**src/rtl/mem_bus_arbiter.sv**
```systemverilog
`timescale 1ns/1ps
`default_nettype none
// +---------------------------------------------------------------------------+
// | mem_bus_arbiter: round-robin share of one sync memory port (cpu0/loader)  |
// | Rev 1.0                                                                   |
// +---------------------------------------------------------------------------+
module mem_bus_arbiter #(
  parameter int ADDR_W      = 16,
  parameter int DATA_W      = 16,
  parameter int WAIT_STATES = 1
) (
  input  logic              clk,
  input  logic              reset,
  input  logic              cpu_req,
  input  logic              cpu_wr,
  input  logic [ADDR_W-1:0] cpu_addr,
  input  logic [DATA_W-1:0] cpu_wdata,
  output logic [DATA_W-1:0] cpu_rdata,
  output logic              cpu_ack,
  input  logic              dbg_req,
  input  logic              dbg_wr,
  input  logic [ADDR_W-1:0] dbg_addr,
  input  logic [DATA_W-1:0] dbg_wdata,
  output logic [DATA_W-1:0] dbg_rdata,
  output logic              dbg_ack,
  output logic [ADDR_W-1:0] mem_addr,
  output logic [DATA_W-1:0] mem_wdata,
  output logic              mem_we,
  input  logic [DATA_W-1:0] mem_rdata,
  output logic              busy,
  output logic              grant_id
);

  localparam logic [1:0] S_IDLE   = 2'd0;
  localparam logic [1:0] S_ACCESS = 2'd1;
  localparam logic [1:0] S_DONE   = 2'd2;

  localparam logic [3:0] C_WAIT_LAST = 4'(WAIT_STATES);

  logic [1:0]        state_q, state_d;
  logic [3:0]        cnt_q, cnt_d;
  logic              last_grant_q, last_grant_d;
  logic              win_q, win_d;
  logic              wr_q, wr_d;
  logic [ADDR_W-1:0] addr_q, addr_d;
  logic [DATA_W-1:0] wdata_q, wdata_d;
  logic [DATA_W-1:0] cpu_rdata_q, cpu_rdata_d;
  logic [DATA_W-1:0] dbg_rdata_q, dbg_rdata_d;

  logic w_winner;
  logic w_done;
  logic w_rd_done;

  // On a tie the requester that did not win last time gets the port.
  assign w_winner = (cpu_req && dbg_req) ? ~last_grant_q : dbg_req;

  always_comb begin
    state_d      = state_q;
    cnt_d        = cnt_q;
    last_grant_d = last_grant_q;
    win_d        = win_q;
    wr_d         = wr_q;
    addr_d       = addr_q;
    wdata_d      = wdata_q;
    cpu_rdata_d  = cpu_rdata_q;
    dbg_rdata_d  = dbg_rdata_q;
    case (state_q)
      S_IDLE: begin
        if (cpu_req || dbg_req) begin
          state_d      = S_ACCESS;
          cnt_d        = 4'd0;
          win_d        = w_winner;
          last_grant_d = w_winner;
          wr_d         = w_winner ? dbg_wr    : cpu_wr;
          addr_d       = w_winner ? dbg_addr  : cpu_addr;
          wdata_d      = w_winner ? dbg_wdata : cpu_wdata;
        end
      end
      S_ACCESS: begin
        cnt_d = cnt_q + 4'd1;
        if (cnt_q == C_WAIT_LAST) begin
          state_d = S_DONE;
        end
      end
      S_DONE: begin
        state_d = S_IDLE;
        if (!wr_q) begin
          if (win_q) begin
            dbg_rdata_d = mem_rdata;
          end else begin
            cpu_rdata_d = mem_rdata;
          end
        end
      end
      default: state_d = S_IDLE;
    endcase
  end

  always_ff @(posedge clk or negedge reset) begin
    if (!reset) begin
      state_q      <= S_IDLE;
      cnt_q        <= 4'd0;
      last_grant_q <= 1'b1;
      win_q        <= 1'b0;
      wr_q         <= 1'b0;
      addr_q       <= '0;
      wdata_q      <= '0;
      cpu_rdata_q  <= '0;
      dbg_rdata_q  <= '0;
    end else begin
      state_q      <= state_d;
      cnt_q        <= cnt_d;
      last_grant_q <= last_grant_d;
      win_q        <= win_d;
      wr_q         <= wr_d;
      addr_q       <= addr_d;
      wdata_q      <= wdata_d;
      cpu_rdata_q  <= cpu_rdata_d;
      dbg_rdata_q  <= dbg_rdata_d;
    end
  end

  // Memory data only becomes valid in DONE, so it is forwarded there and held afterwards.
  assign w_done    = (state_q == S_DONE);
  assign w_rd_done = w_done && !wr_q;

  assign cpu_ack   = w_done && !win_q;
  assign dbg_ack   = w_done && win_q;
  assign cpu_rdata = (w_rd_done && !win_q) ? mem_rdata : cpu_rdata_q;
  assign dbg_rdata = (w_rd_done && win_q)  ? mem_rdata : dbg_rdata_q;
  assign mem_addr  = addr_q;
  assign mem_wdata = wdata_q;
  assign mem_we    = (state_q == S_ACCESS) && wr_q;
  assign busy      = (state_q != S_IDLE);
  assign grant_id  = win_q;

endmodule
`default_nettype wire

```
**config.mk**
```make
export PLATFORM = asap7
export DESIGN_NAME = mem_bus_arbiter
export DESIGN_NICKNAME = d
export VERILOG_FILES = /design/src/rtl/mem_bus_arbiter.sv
export SDC_FILE = /design/constraint.sdc
export NUM_CORES = 1
export LEC_CHECK = 0
export BUFFER_PORTS_ARGS = -buffer_cell BUFx2_ASAP7_75t_R
export CAP_MARGIN = 20
export CORE_MARGIN = 1
export CORE_UTILIZATION = 55
export CORNER = WC
export DETAILED_ROUTE_END_ITERATION = 7
export GPL_TIMING_DRIVEN = 1
export PLACE_DENSITY = 0.88
export SYNTH_ARGS = -nofsm -noshare
export SYNTH_HDL_FRONTEND = slang
export SYNTH_SLANG_ARGS = --single-unit
```
**constraint.sdc**
```tcl
# times in ps, capacitances in fF
create_clock -name clk -period 720 [get_ports clk]
set_input_delay 72 -clock clk [delete_from_list [all_inputs] [get_ports clk]]
set_output_delay 72 -clock clk [all_outputs]
set_load 2 [all_outputs]
```
==> flow_metrics.tcl, run 1 <==
set metrics [dict create \
    finalClockSkew_ps 10.5 \
    timing.hold.ws_ps 6.63 \
    die_width_um 11.8 \
    sequential_power_share 0.385 \
    cts_hold_repair.buffers 42 \
    maxCapViolCount 0 \
    synth.ff_latch_count 73 \
    num_vias 4295 \
    clkSlewWorstSetupHoldPaths_ps 62 \
    post-cts-setup-buffer-count 0 \
    p_leak_nw 676 \
    combPwrFrac 0.501 \
    finalHoldViolCount 0 \
    io_pins 155 \
    crit-reg2reg-launch "state_q[0]" \
    start_util 0.572 \
    synthDistinctLibCells 27 \
    unrepaired_setup_endpoints_after_global_routing "false" \
    final_layout_size_suffix_gt1_frac 0.448 \
    crit_buf_inv 2 \
    worst_hold_path_type "in -> reg" \
    max_freq_mhz 1530 \
    timing.critical_path.max_delay_family "simple AND/OR/NAND/NOR gates" \
    postRouteAntennaNets 0 \
    firstDrtPassIters 3 \
    ctsRootBufferMaster "BUFx2_ASAP7_75t_R" \
    timing.final.max_slew_violations 0 \
    cellInternalPower_w 0.000298 \
    timing.critical_path.from_type "flip-flop" \
    cell_with_the_largest_stage_delay_on_the_worst_path "AND4x2_ASAP7_75t_R" \
    syn-instance-count 331 \
    grt_overflow 0 \
    grtUsageTotal 0.105 \
    power_switching_share 0.391 \
    total_power_w 0.000490 \
    num-fill-cells 397 \
    reg2regPathDepth 6 \
    vias_per_cell 6.08 \
    insertedDiodeCount 0 \
    gp_congestion 0.564 \
    worstSetupPathType "reg -> out" \
    detailedPlacementHpwl_um 892 \
    die-area_um2 139 \
    clkLatencyLatePin_ps 98 \
    critical_path_peak_fanout 32 \
    clkSinkCount 73 \
    hp-start "dbg_addr[8]" \
    syn2layout_area_growth_pct 41.1 \
    synth_sequential_area_ratio 0.527 \
    clockBufferDepth 2 \
    setup-violations-final 0 \
    synth-warning-count 1 \
    synthesis.area_per_instance_um2 0.159 \
    num_rows 35 \
    cell_taking_the_most_area_after_synthesis "DFFASRHQNx1_ASAP7_75t_R" \
    routedWlPerCell_um 1.78 \
    period_minus_slack_ps 654 \
    tritoncts "built" \
    regToRegSetupSlack_ps 181 \
    first_global_vias 4001 \
    wire_length_reported_by_the_detailed_router_mm 1.26 \
    timing.critical_path.arrival_ps 582 \
    min_delay_path_depth 3 \
    worstMarginPinSlew_ps 253 \
    p_sw_w 0.000191 \
    postCtsResizedCells 0 \
    worst_path_largest_cell_delay_ps 149 \
    final_common_cell "BUFx2_ASAP7_75t_R" \
    fraction_of_synthesized_cell_area_taken_by_the_top_area_cell_type 0.527 \
    fp.coreArea_um2 91.9 \
    core_occupancy_in_the_finished_layout 0.807 \
    floorplan.die.height_um 11.8 \
    post-route-period-util 0.908 \
    yosys-top-cells-area "DFFASRHQNx1_ASAP7_75t_R, AOI22x1_ASAP7_75t_R, NAND2x1_ASAP7_75t_R, AOI21x1_ASAP7_75t_R, OA21x2_ASAP7_75t_R" \
    power_density_over_the_cells_nw_per_um2 6610 \
    total_negative_slack_for_setup_checks_ps 0 \
    drt_iter0_drc 57 \
    most-common-layout-cells "BUFx2_ASAP7_75t_R, DFFASRHQNx1_ASAP7_75t_R, TIEHIx1_ASAP7_75t_R, NAND2x1_ASAP7_75t_R, INVx1_ASAP7_75t_R" \
    slew_headroom 0.210 \
    share_clk_of_total_power 0.114 \
    syn_area_um2 52.5 \
    critical_path_required_ps 648 \
    grt_pass1_wl_mm 1.87 \
    ir_drop_mv 2.51 \
    endpoint_class_of_the_critical_path "primary output" \
    cts-buffers-inserted 9 \
    worstPathCellList "INVx1 -> AND4x2 -> NOR2x1 -> AO21x1 -> BUFx2" \
    status "finished clean" \
    port_buffer_count 154 \
    hold_path_end "mem_addr[8]" \
    cts.htree.levels 3 \
    regToRegEndpoint "mem_wdata[12]" \
    largest_net_degree_at_the_start_of_global_routing 48 \
    layout.nets 717 \
    detail_route.drc_violations 0 \
]
[worst register-to-register path: stages (launching register included)]
cell,delay (ps)
DFFASRHQNx1_ASAP7_75t_R,152
NAND2x2_ASAP7_75t_R,36
AO21x2_ASAP7_75t_R,99
BUFx5_ASAP7_75t_R,115
AOI21x1_ASAP7_75t_R,48
AOI22x1_ASAP7_75t_R,27
BUFx2_ASAP7_75t_R,35
[stage by stage]
| step | worst slack (ps) | instance area [um2] | instances |
|---|---|---|---|
| after floorplan | 300 | 55.7 | 403 |
| after global placement | 208 | 66.8 | 609 |
| after detailed placement | 190 | 66.8 | 609 |
| after CTS | 71.1 | 71.3 | 667 |
| after global routing | 40.1 | 74.2 | 706 |
| final | 66.3 | 74.2 | 706 |
[per-layer routing]
| layer | wire, um | global-route usage | share of wire |
|---|---|---|---|
| M2 | 382 | 0.217 | 0.30 |
| M3 | 601 | 0.207 | 0.48 |
| M4 | 200 | 0.0567 | 0.16 |
| M5 | 70 | 0.0390 | 0.056 |
| M6 | 0 | 0 | 0 |
| M7 | 0 | 0 | 0 |
[cell families (layout without fill, tap and decap cells)]
| group | after synthesis | in the layout | share of synthesized area |
|---|---|---|---|
| buffers and inverters | 66 | 299 | 0.0871 |
| other | 1 | 73 | 0.000832 |
| xor gates and xnor gates | 1 | 1 | 0.00305 |
| DFF | 73 | 73 | 0.527 |
| and+or+nand+nor | 80 | 80 | 0.136 |
| AOI/OAI and AO/OA | 110 | 110 | 0.246 |
[area by class of cell]
class	count	area (um2)	share of cell area
Timing Repair Buffer	240	17.6	0.237
Multi-Input combinational cell	191	20.3	0.273
Sequential cell	73	27.7	0.373
Tie cell	73	3.19	0.0431
Clock buffer	11	1.04	0.0140
Clock inverter	5	0.452	0.00610
Tap cell	70	2.04	0.0275
Inverter	43	1.91	0.0258
[how the worst max path moves through the flow]
| stage | start | endpoint | slack (ps) | depth (start not counted) |
|---|---|---|---|---|
| 3_5_place_dp | state_q[1] | cpu_rdata[5] | 190 | 5 |
| 4_1_cts | state_q[1] | cpu_rdata[5] | 71 | 5 |
| 6_report | state_q[1] | cpu_rdata[11] | 66 | 5 |
| 5_1_grt | state_q[1] | cpu_rdata[5] | 40 | 5 |
| 3_3_place_gp | state_q[1] | cpu_rdata[8] | 208 | 5 |
| 2_1_floorplan | state_q[1] | cpu_rdata[11] | 300 | 5 |
[cell usage after synthesis]
cell,n
DFFASRHQNx1_ASAP7_75t_R,73
NAND2x1_ASAP7_75t_R,50
INVx1_ASAP7_75t_R,42
AOI21x1_ASAP7_75t_R,35
AOI22x1_ASAP7_75t_R,33
AO21x1_ASAP7_75t_R,20
OA21x2_ASAP7_75t_R,20
NOR2x1_ASAP7_75t_R,17
BUFx2_ASAP7_75t_R,9
BUFx6f_ASAP7_75t_R,7
AND3x1_ASAP7_75t_R,4
BUFx3_ASAP7_75t_R,4
BUFx12f_ASAP7_75t_R,2
OR3x1_ASAP7_75t_R,2
AND2x2_ASAP7_75t_R,1
AND4x1_ASAP7_75t_R,1
AND4x2_ASAP7_75t_R,1
BUFx4f_ASAP7_75t_R,1
INVx3_ASAP7_75t_R,1
NAND2x2_ASAP7_75t_R,1
OAI21x1_ASAP7_75t_R,1
OAI22x1_ASAP7_75t_R,1
OR2x2_ASAP7_75t_R,1
OR4x1_ASAP7_75t_R,1
OR4x2_ASAP7_75t_R,1
TIEHIx1_ASAP7_75t_R,1
XNOR2x2_ASAP7_75t_R,1
[flip-flops by register name, indices dropped and copies added, names as in the netlist]
| name | cells |
|---|---|
| dbg_rdata_q | 16 |
| cpu_rdata_q | 16 |
| grant_id | 1 |
| wr_q | 1 |
| state_q | 2 |
| cnt_q | 4 |
| mem_addr | 16 |
| last_grant_q | 1 |
| mem_wdata | 16 |
[power by group through the flow]
| stage | sequential, W | combinational [W] | clock, W |
|---|---|---|---|
| floorplan | 0.000185 | 0.000163 | 0 |
| global placement | 0.000190 | 0.000217 | 0 |
| detailed placement | 0.000191 | 0.000221 | 0 |
| CTS | 0.000188 | 0.000236 | 0.0000561 |
| global route | 0.000191 | 0.000258 | 0.0000590 |
| finish | 0.000189 | 0.000246 | 0.0000558 |
(Power assumes the default switching activity.)
==> run 2: changes to the inputs <==
==> constraint.sdc (replaced) <==
# times in ps, capacitances in fF
create_clock -name clk -period 720 [get_ports clk]
set_input_delay 72 -clock clk [delete_from_list [all_inputs] [get_ports clk]]
set_output_delay 72 -clock clk [all_outputs]
set_load 0.5 [all_outputs]
==> run 2 against run 1 <==
- sequential cell count is the same
- clock-buffer cell count grew 2
- cell area shrank 2.8%
- cell count shrank 3.8%
- clock power shrank 9.9%
==> flow_metrics.tcl, run 2 (synthesized netlist as in run 1, its figures left out) <==
set metrics [dict create \
    status "finished clean" \
    finalHoldViolCount 0 \
    timing.critical_path.arrival_ps 564 \
    post-cts-setup-buffer-count 0 \
    most-common-layout-cells "BUFx2_ASAP7_75t_R, DFFASRHQNx1_ASAP7_75t_R, TIEHIx1_ASAP7_75t_R, NAND2x1_ASAP7_75t_R, INVx1_ASAP7_75t_R" \
    wirelength_m2_um 380 \
    endpoint_class_of_the_critical_path "primary output" \
    timing.hold.ws_ps 6.63 \
    crit-reg2reg-launch "state_q[0]" \
    grtUsageTotal 0.0982 \
    worst_path_largest_cell_delay_ps 150 \
    firstDrtPassIters 3 \
    detail_route.drc_violations 0 \
    critical_path_required_ps 648 \
    max_freq_mhz 1570 \
    finalClockSkew_ps 9.98 \
    die_width_um 11.8 \
    ctsRootBufferMaster "BUFx2_ASAP7_75t_R" \
    period_minus_slack_ps 636 \
    final_layout_size_suffix_gt1_frac 0.424 \
    start_util 0.572 \
    ir_drop_mv 2.21 \
    num-fill-cells 436 \
    worstMarginPinSlew_ps 250 \
    port_buffer_count 154 \
    largest_net_degree_at_the_start_of_global_routing 48 \
    final_common_cell "BUFx2_ASAP7_75t_R" \
    tritoncts "built" \
    maxCapViolCount 0 \
    multiInputGateArea_um2 20.3 \
    setup-violations-final 0 \
    slew_headroom 0.220 \
    io_pins 155 \
    worstSetupPathType "reg -> out" \
    routed-wl-m4_um 189 \
    total_negative_slack_for_setup_checks_ps 0 \
    cts.htree.levels 3 \
    critPathLaunch "state_q[1]" \
    die-area_um2 139 \
    total_power_w 0.000452 \
    cts-buffers-inserted 9 \
    detailedPlacementHpwl_um 859 \
    timing.critical_path.from_type "flip-flop" \
    drt_iter0_drc 59 \
    gp_congestion 0.567 \
    postRouteAntennaNets 0 \
    unrepaired_setup_endpoints_after_global_routing "false" \
    num_rows 35 \
    clkSlewWorstSetupHoldPaths_ps 54 \
    layout.nets 691 \
    first_global_vias 3810 \
    num_vias 4169 \
    grt_overflow 0 \
    clkSinkCount 73 \
    worstPathCellList "INVx1 -> AND4x2 -> NOR2x1 -> AO21x1 -> BUFx2" \
    m3_length_um 529 \
    ff_latch_area_um2 27.7 \
    clockBufferDepth 2 \
    wire_length_reported_by_the_detailed_router_mm 1.18 \
    timing.final.max_slew_violations 0 \
    routedWlPerCell_um 1.73 \
    hp-start "dbg_addr[11]" \
    power_density_over_the_cells_nw_per_um2 6270 \
    fp.coreArea_um2 91.9 \
    floorplan.die.height_um 11.8 \
    syn2layout_area_growth_pct 37.2 \
    post-route-period-util 0.883 \
    insertedDiodeCount 0 \
    vias_per_cell 6.14 \
    clkLatencyLatePin_ps 93 \
    p_leak_nw 647 \
    cell_with_the_largest_stage_delay_on_the_worst_path "AND4x2_ASAP7_75t_R" \
    worst_hold_path_type "in -> reg" \
    critical_path_peak_fanout 32 \
    grt_pass1_wl_mm 1.75 \
]
[run 2: changes by cell type in the layout (fill, tap and decap cells not counted), sizes merged]
cell | previous run | this run
INV | 48 | 45
BUF | 251 | 227
[run 2: cell type report]
cell class              instances  share of cell area
clock buffers                  13              0.0160
clock inverters                 2             0.00222
inverters                      43              0.0265
multi-input cells             191               0.281
flip-flops and latches         73               0.384
well taps                      70              0.0283
tie cells                      73              0.0443
repair buffers                214               0.217
[run 2: routing by layer]
layer	part of all wire	vias to the layer above	global-route usage
M1	-	1561	-
M2	0.32	2183	0.217
M3	0.45	354	0.171
M4	0.16	71	0.0555
M5	0.065	0	0.0484
M6	0	0	0
M7	0	-	0
[run 2: power breakdown]
part,internal [W],total (W),switching (W)
Combinational,0.000116,0.000213,0.0000966
Clock,0.0000202,0.0000503,0.0000300
Sequential,0.000157,0.000189,0.0000319
[run 2: timing repair]
action / 4_1_cts / 5_1_grt
gates resized for setup: 0 / 0
hold buffers: 3 / 52
endpoints found under the hold margin: 2 / 38
[run 2: through the flow]
stage	setup WS, ps	std cells	util	instance area (um2)
global route	58.1	679	0.785	72.1
CTS	83.3	627	0.743	68.3
global placement	214	609	0.727	66.8
floorplan	309	403	-	55.7
finish	84.4	679	0.785	72.1
detailed placement	200	609	0.727	66.8
[run 2: worst max-delay path: cells and delay by family (launching register included)]
kind	cells	cell delay, ps
simple gates	2	194
buf+inv	2	80
flops	1	142
compound gates	1	45
[run 2: final timing paths]
kind | endpoint | slack (ps) | depth (start not counted)
min in group asynchronous | grant_id | 7 | 1
worst max register to register | mem_addr[1] | 189 | 6
worst max-delay path | cpu_rdata[10] | 84 | 5
worst min-delay path | mem_addr[11] | 7 | 3
max in group asynchronous | dbg_rdata_q[13] | 511 | 2
worst min register to register | mem_wdata[0] | 83 | 1
==> run 3: changes to the inputs <==
Settings changed: ABC_AREA set to 1, CELL_PAD_IN_SITES_DETAIL_PLACEMENT set to 0, CELL_PAD_IN_SITES_GLOBAL_PLACEMENT set to 1, CORE_UTILIZATION 55 to 40, PLACE_DENSITY 0.88 to not set, PLACE_DENSITY_LB_ADDON set to 0.1.
==> run 3 against run 2 <==
- first-iteration DRC count fell by 61%
- power rose by 14%
- non-clock buffer count fell by 55
- via count rose by 6.0%
- global-route usage fell by 1.7 points
- cell area rose by 9.5%
- area after synthesis rose by 19%
- cell count rose by 13%
- critical endpoint is now cpu_rdata[6]
- largest power group unchanged
==> flow_metrics.tcl, run 3 <==
set metrics [dict create \
    total_negative_slack_for_setup_checks_ps 0 \
    drt_iter0_drc 23 \
    period_minus_slack_ps 644 \
    gp_congestion 0.575 \
    worstSetupPathType "reg -> out" \
    synth-warning-count 1 \
    crit_buf_inv 3 \
    setup-violations-final 0 \
    final_layout_size_suffix_gt1_frac 0.369 \
    synth.most_common_cell "OAI21x1_ASAP7_75t_R" \
    combPwrFrac 0.531 \
    max_freq_mhz 1550 \
    timing.critical_path.from_type "flip-flop" \
    floorplan.die.height_um 14.5 \
    io_pins 155 \
    tritoncts "built" \
    die_width_um 14.5 \
    synthesis.area_per_instance_um2 0.139 \
    ir_drop_mv 1.59 \
    first_global_vias 4368 \
    critical_path_required_ps 648 \
    share_clk_of_total_power 0.115 \
    finalClockSkew_ps 4.73 \
    synth.top_cells.by_count "OAI21x1_ASAP7_75t_R, INVx1_ASAP7_75t_R, DFFASRHQNx1_ASAP7_75t_R" \
    insertedDiodeCount 0 \
    synth.ff_latch_count 73 \
    clkSlewWorstSetupHoldPaths_ps 33 \
    cts_hold_repair.buffers 0 \
    cell_taking_the_most_area_after_synthesis "DFFASRHQNx1_ASAP7_75t_R" \
    wire_length_reported_by_the_detailed_router_mm 1.34 \
    post-route-period-util 0.895 \
    p_sw_w 0.000208 \
    cell_with_the_largest_stage_delay_on_the_worst_path "DFFASRHQNx1_ASAP7_75t_R" \
    timing.critical_path.max_delay_family "simple AND/OR/NAND/NOR gates" \
    postRouteAntennaNets 0 \
    fp.coreArea_um2 155 \
    worst_hold_path_type "in -> reg" \
    clockBufferDepth 2 \
    cts-buffers-inserted 9 \
    syn_area_um2 62.7 \
    timing.critical_path.arrival_ps 572 \
    ys_dominant_reg_cell "DFFASRHQNx1_ASAP7_75t_R" \
    routedWlPerCell_um 1.74 \
    slew_headroom 0.288 \
    cellInternalPower_w 0.000307 \
    synth_sequential_area_ratio 0.441 \
    power_density_over_the_cells_nw_per_um2 6530 \
    grt_pass1_wl_mm 2.16 \
    finalHoldViolCount 0 \
    clkSinkCount 73 \
    grtUsageTotal 0.0814 \
    most-common-layout-cells "BUFx2_ASAP7_75t_R, OAI21x1_ASAP7_75t_R, INVx1_ASAP7_75t_R, DFFASRHQNx1_ASAP7_75t_R, TIEHIx1_ASAP7_75t_R" \
    ctsRootBufferMaster "BUFx4_ASAP7_75t_R" \
    timing.hold.ws_ps 10.8 \
    final_common_cell "BUFx2_ASAP7_75t_R" \
    detail_route.drc_violations 0 \
    yosys-top-cells-area "DFFASRHQNx1_ASAP7_75t_R, OAI21x1_ASAP7_75t_R, INVx1_ASAP7_75t_R, NAND2x2_ASAP7_75t_R, AND2x2_ASAP7_75t_R" \
    synthDistinctLibCells 20 \
    firstDrtPassIters 4 \
    die-area_um2 211 \
    unrepaired_setup_endpoints_after_global_routing "false" \
    p_leak_nw 692 \
    post-cts-setup-buffer-count 0 \
    syn2layout_area_growth_pct 26.0 \
    worstMarginPinSlew_ps 228 \
    maxCapViolCount 0 \
    start_util 0.405 \
    num_rows 46 \
    timing.final.max_slew_violations 0 \
    syn-instance-count 452 \
    layout.nets 759 \
    detailedPlacementHpwl_mm 1.02 \
    postCtsResizedCells 0 \
    num-fill-cells 911 \
    clkLatencyLatePin_ps 91 \
    port_buffer_count 154 \
    grt_overflow 0 \
    critical_path_peak_fanout 17 \
    num_vias 4421 \
    worst_path_largest_cell_delay_ps 137 \
    status "finished clean" \
    power_switching_share 0.403 \
    sequential_power_share 0.354 \
    worstPathCellList "INVx4 -> NOR2x2 -> NAND2x2 -> INVx4 -> NAND2x2 -> OAI21x1 -> BUFx2" \
    fraction_of_synthesized_cell_area_taken_by_the_top_area_cell_type 0.441 \
    endpoint_class_of_the_critical_path "primary output" \
    vias_per_cell 5.76 \
    cts.htree.levels 3 \
    async_set_or_reset_register_ratio_after_synthesis 1.00 \
    largest_net_degree_at_the_start_of_global_routing 47 \
]
run 3: changes by cell type in the layout (fill, tap and decap cells not counted), moves of 16 or more:
cell	change
AND2x2_ASAP7_75t_R	+32
AOI21x1_ASAP7_75t_R	-32
NAND2x1_ASAP7_75t_R	-41
OAI21x1_ASAP7_75t_R	+134
AOI22x1_ASAP7_75t_R	-33
NAND2x2_ASAP7_75t_R	+34
BUFx2_ASAP7_75t_R	-67
INVx1_ASAP7_75t_R	+79
AO21x1_ASAP7_75t_R	-16
OA21x2_ASAP7_75t_R	-19
run 3: power by group through the flow:
stage | combinational, W | sequential (W) | clock (W)
after floorplan | 0.000211 | 0.000182 | 0
after global placement | 0.000275 | 0.000185 | 0
after detailed placement | 0.000277 | 0.000186 | 0
after CTS | 0.000278 | 0.000183 | 0.0000612
after global routing | 0.000292 | 0.000185 | 0.0000645
final | 0.000274 | 0.000182 | 0.0000594
run 3: cell type report:
cell class | instances | area [um2] | area share
inverters | 127 | 5.82 | 0.0737
repair buffers | 159 | 11.7 | 0.148
clock buffers | 13 | 1.52 | 0.0192
well taps | 92 | 2.68 | 0.0340
tie cells | 73 | 3.19 | 0.0404
flip-flops and latches | 73 | 27.7 | 0.350
multi-input cells | 230 | 26.4 | 0.334
run 3: layer usage:
layer | vias to the layer above | wire length (um) | GRT usage
M1 | 1720 | - | -
M2 | 2340 | 489 | 0.172
M3 | 264 | 617 | 0.152
M4 | 95 | 139 | 0.0396
M5 | 2 | 89 | 0.0376
M6 | 0 | 0 | 0
M7 | - | 0 | 0
run 3: kinds of logic (layout without fill, tap and decap cells):
group           count (synthesis)  in the layout  synth area share
compound gates                141            141             0.261
flops                          73             73             0.441
other cells                     1             73          0.000698
simple gates                   89             89             0.160
buf+inv                       148            299             0.137
run 3: final timing paths:
kind / slack, ps / startpoint / endpoint / depth (start not counted)
setup / recovery: 76 / state_q[0] / cpu_rdata[6] / 7
hold / removal: 11 / cpu_addr[3] / mem_addr[3] / 3
setup reg to reg: 268 / state_q[0] / cpu_rdata_q[6] / 6
hold reg to reg: 83 / last_grant_q / last_grant_q / 1
max in group asynchronous: 525 / reset / mem_addr[15] / 2
min in group asynchronous: 12 / reset / cpu_rdata_q[2] / 1
run 3: worst min-delay path, cell delays in order:
cell	delay (ps)
BUFx2_ASAP7_75t_R	24
OAI21x1_ASAP7_75t_R	18
OAI21x1_ASAP7_75t_R	15
run 3: per-stage QoR:
stage	util	power (W)	worst slack (ps)	cell area [um2]	std cells
CTS	0.510	0.000522	74.4	79.0	767
detailed placement	0.500	0.000463	181	77.4	754
floorplan	-	0.000393	301	65.8	524
finish	0.510	0.000516	75.6	79.0	767
global route	0.510	0.000541	49.2	79.0	767
global placement	0.500	0.000460	186	77.4	754
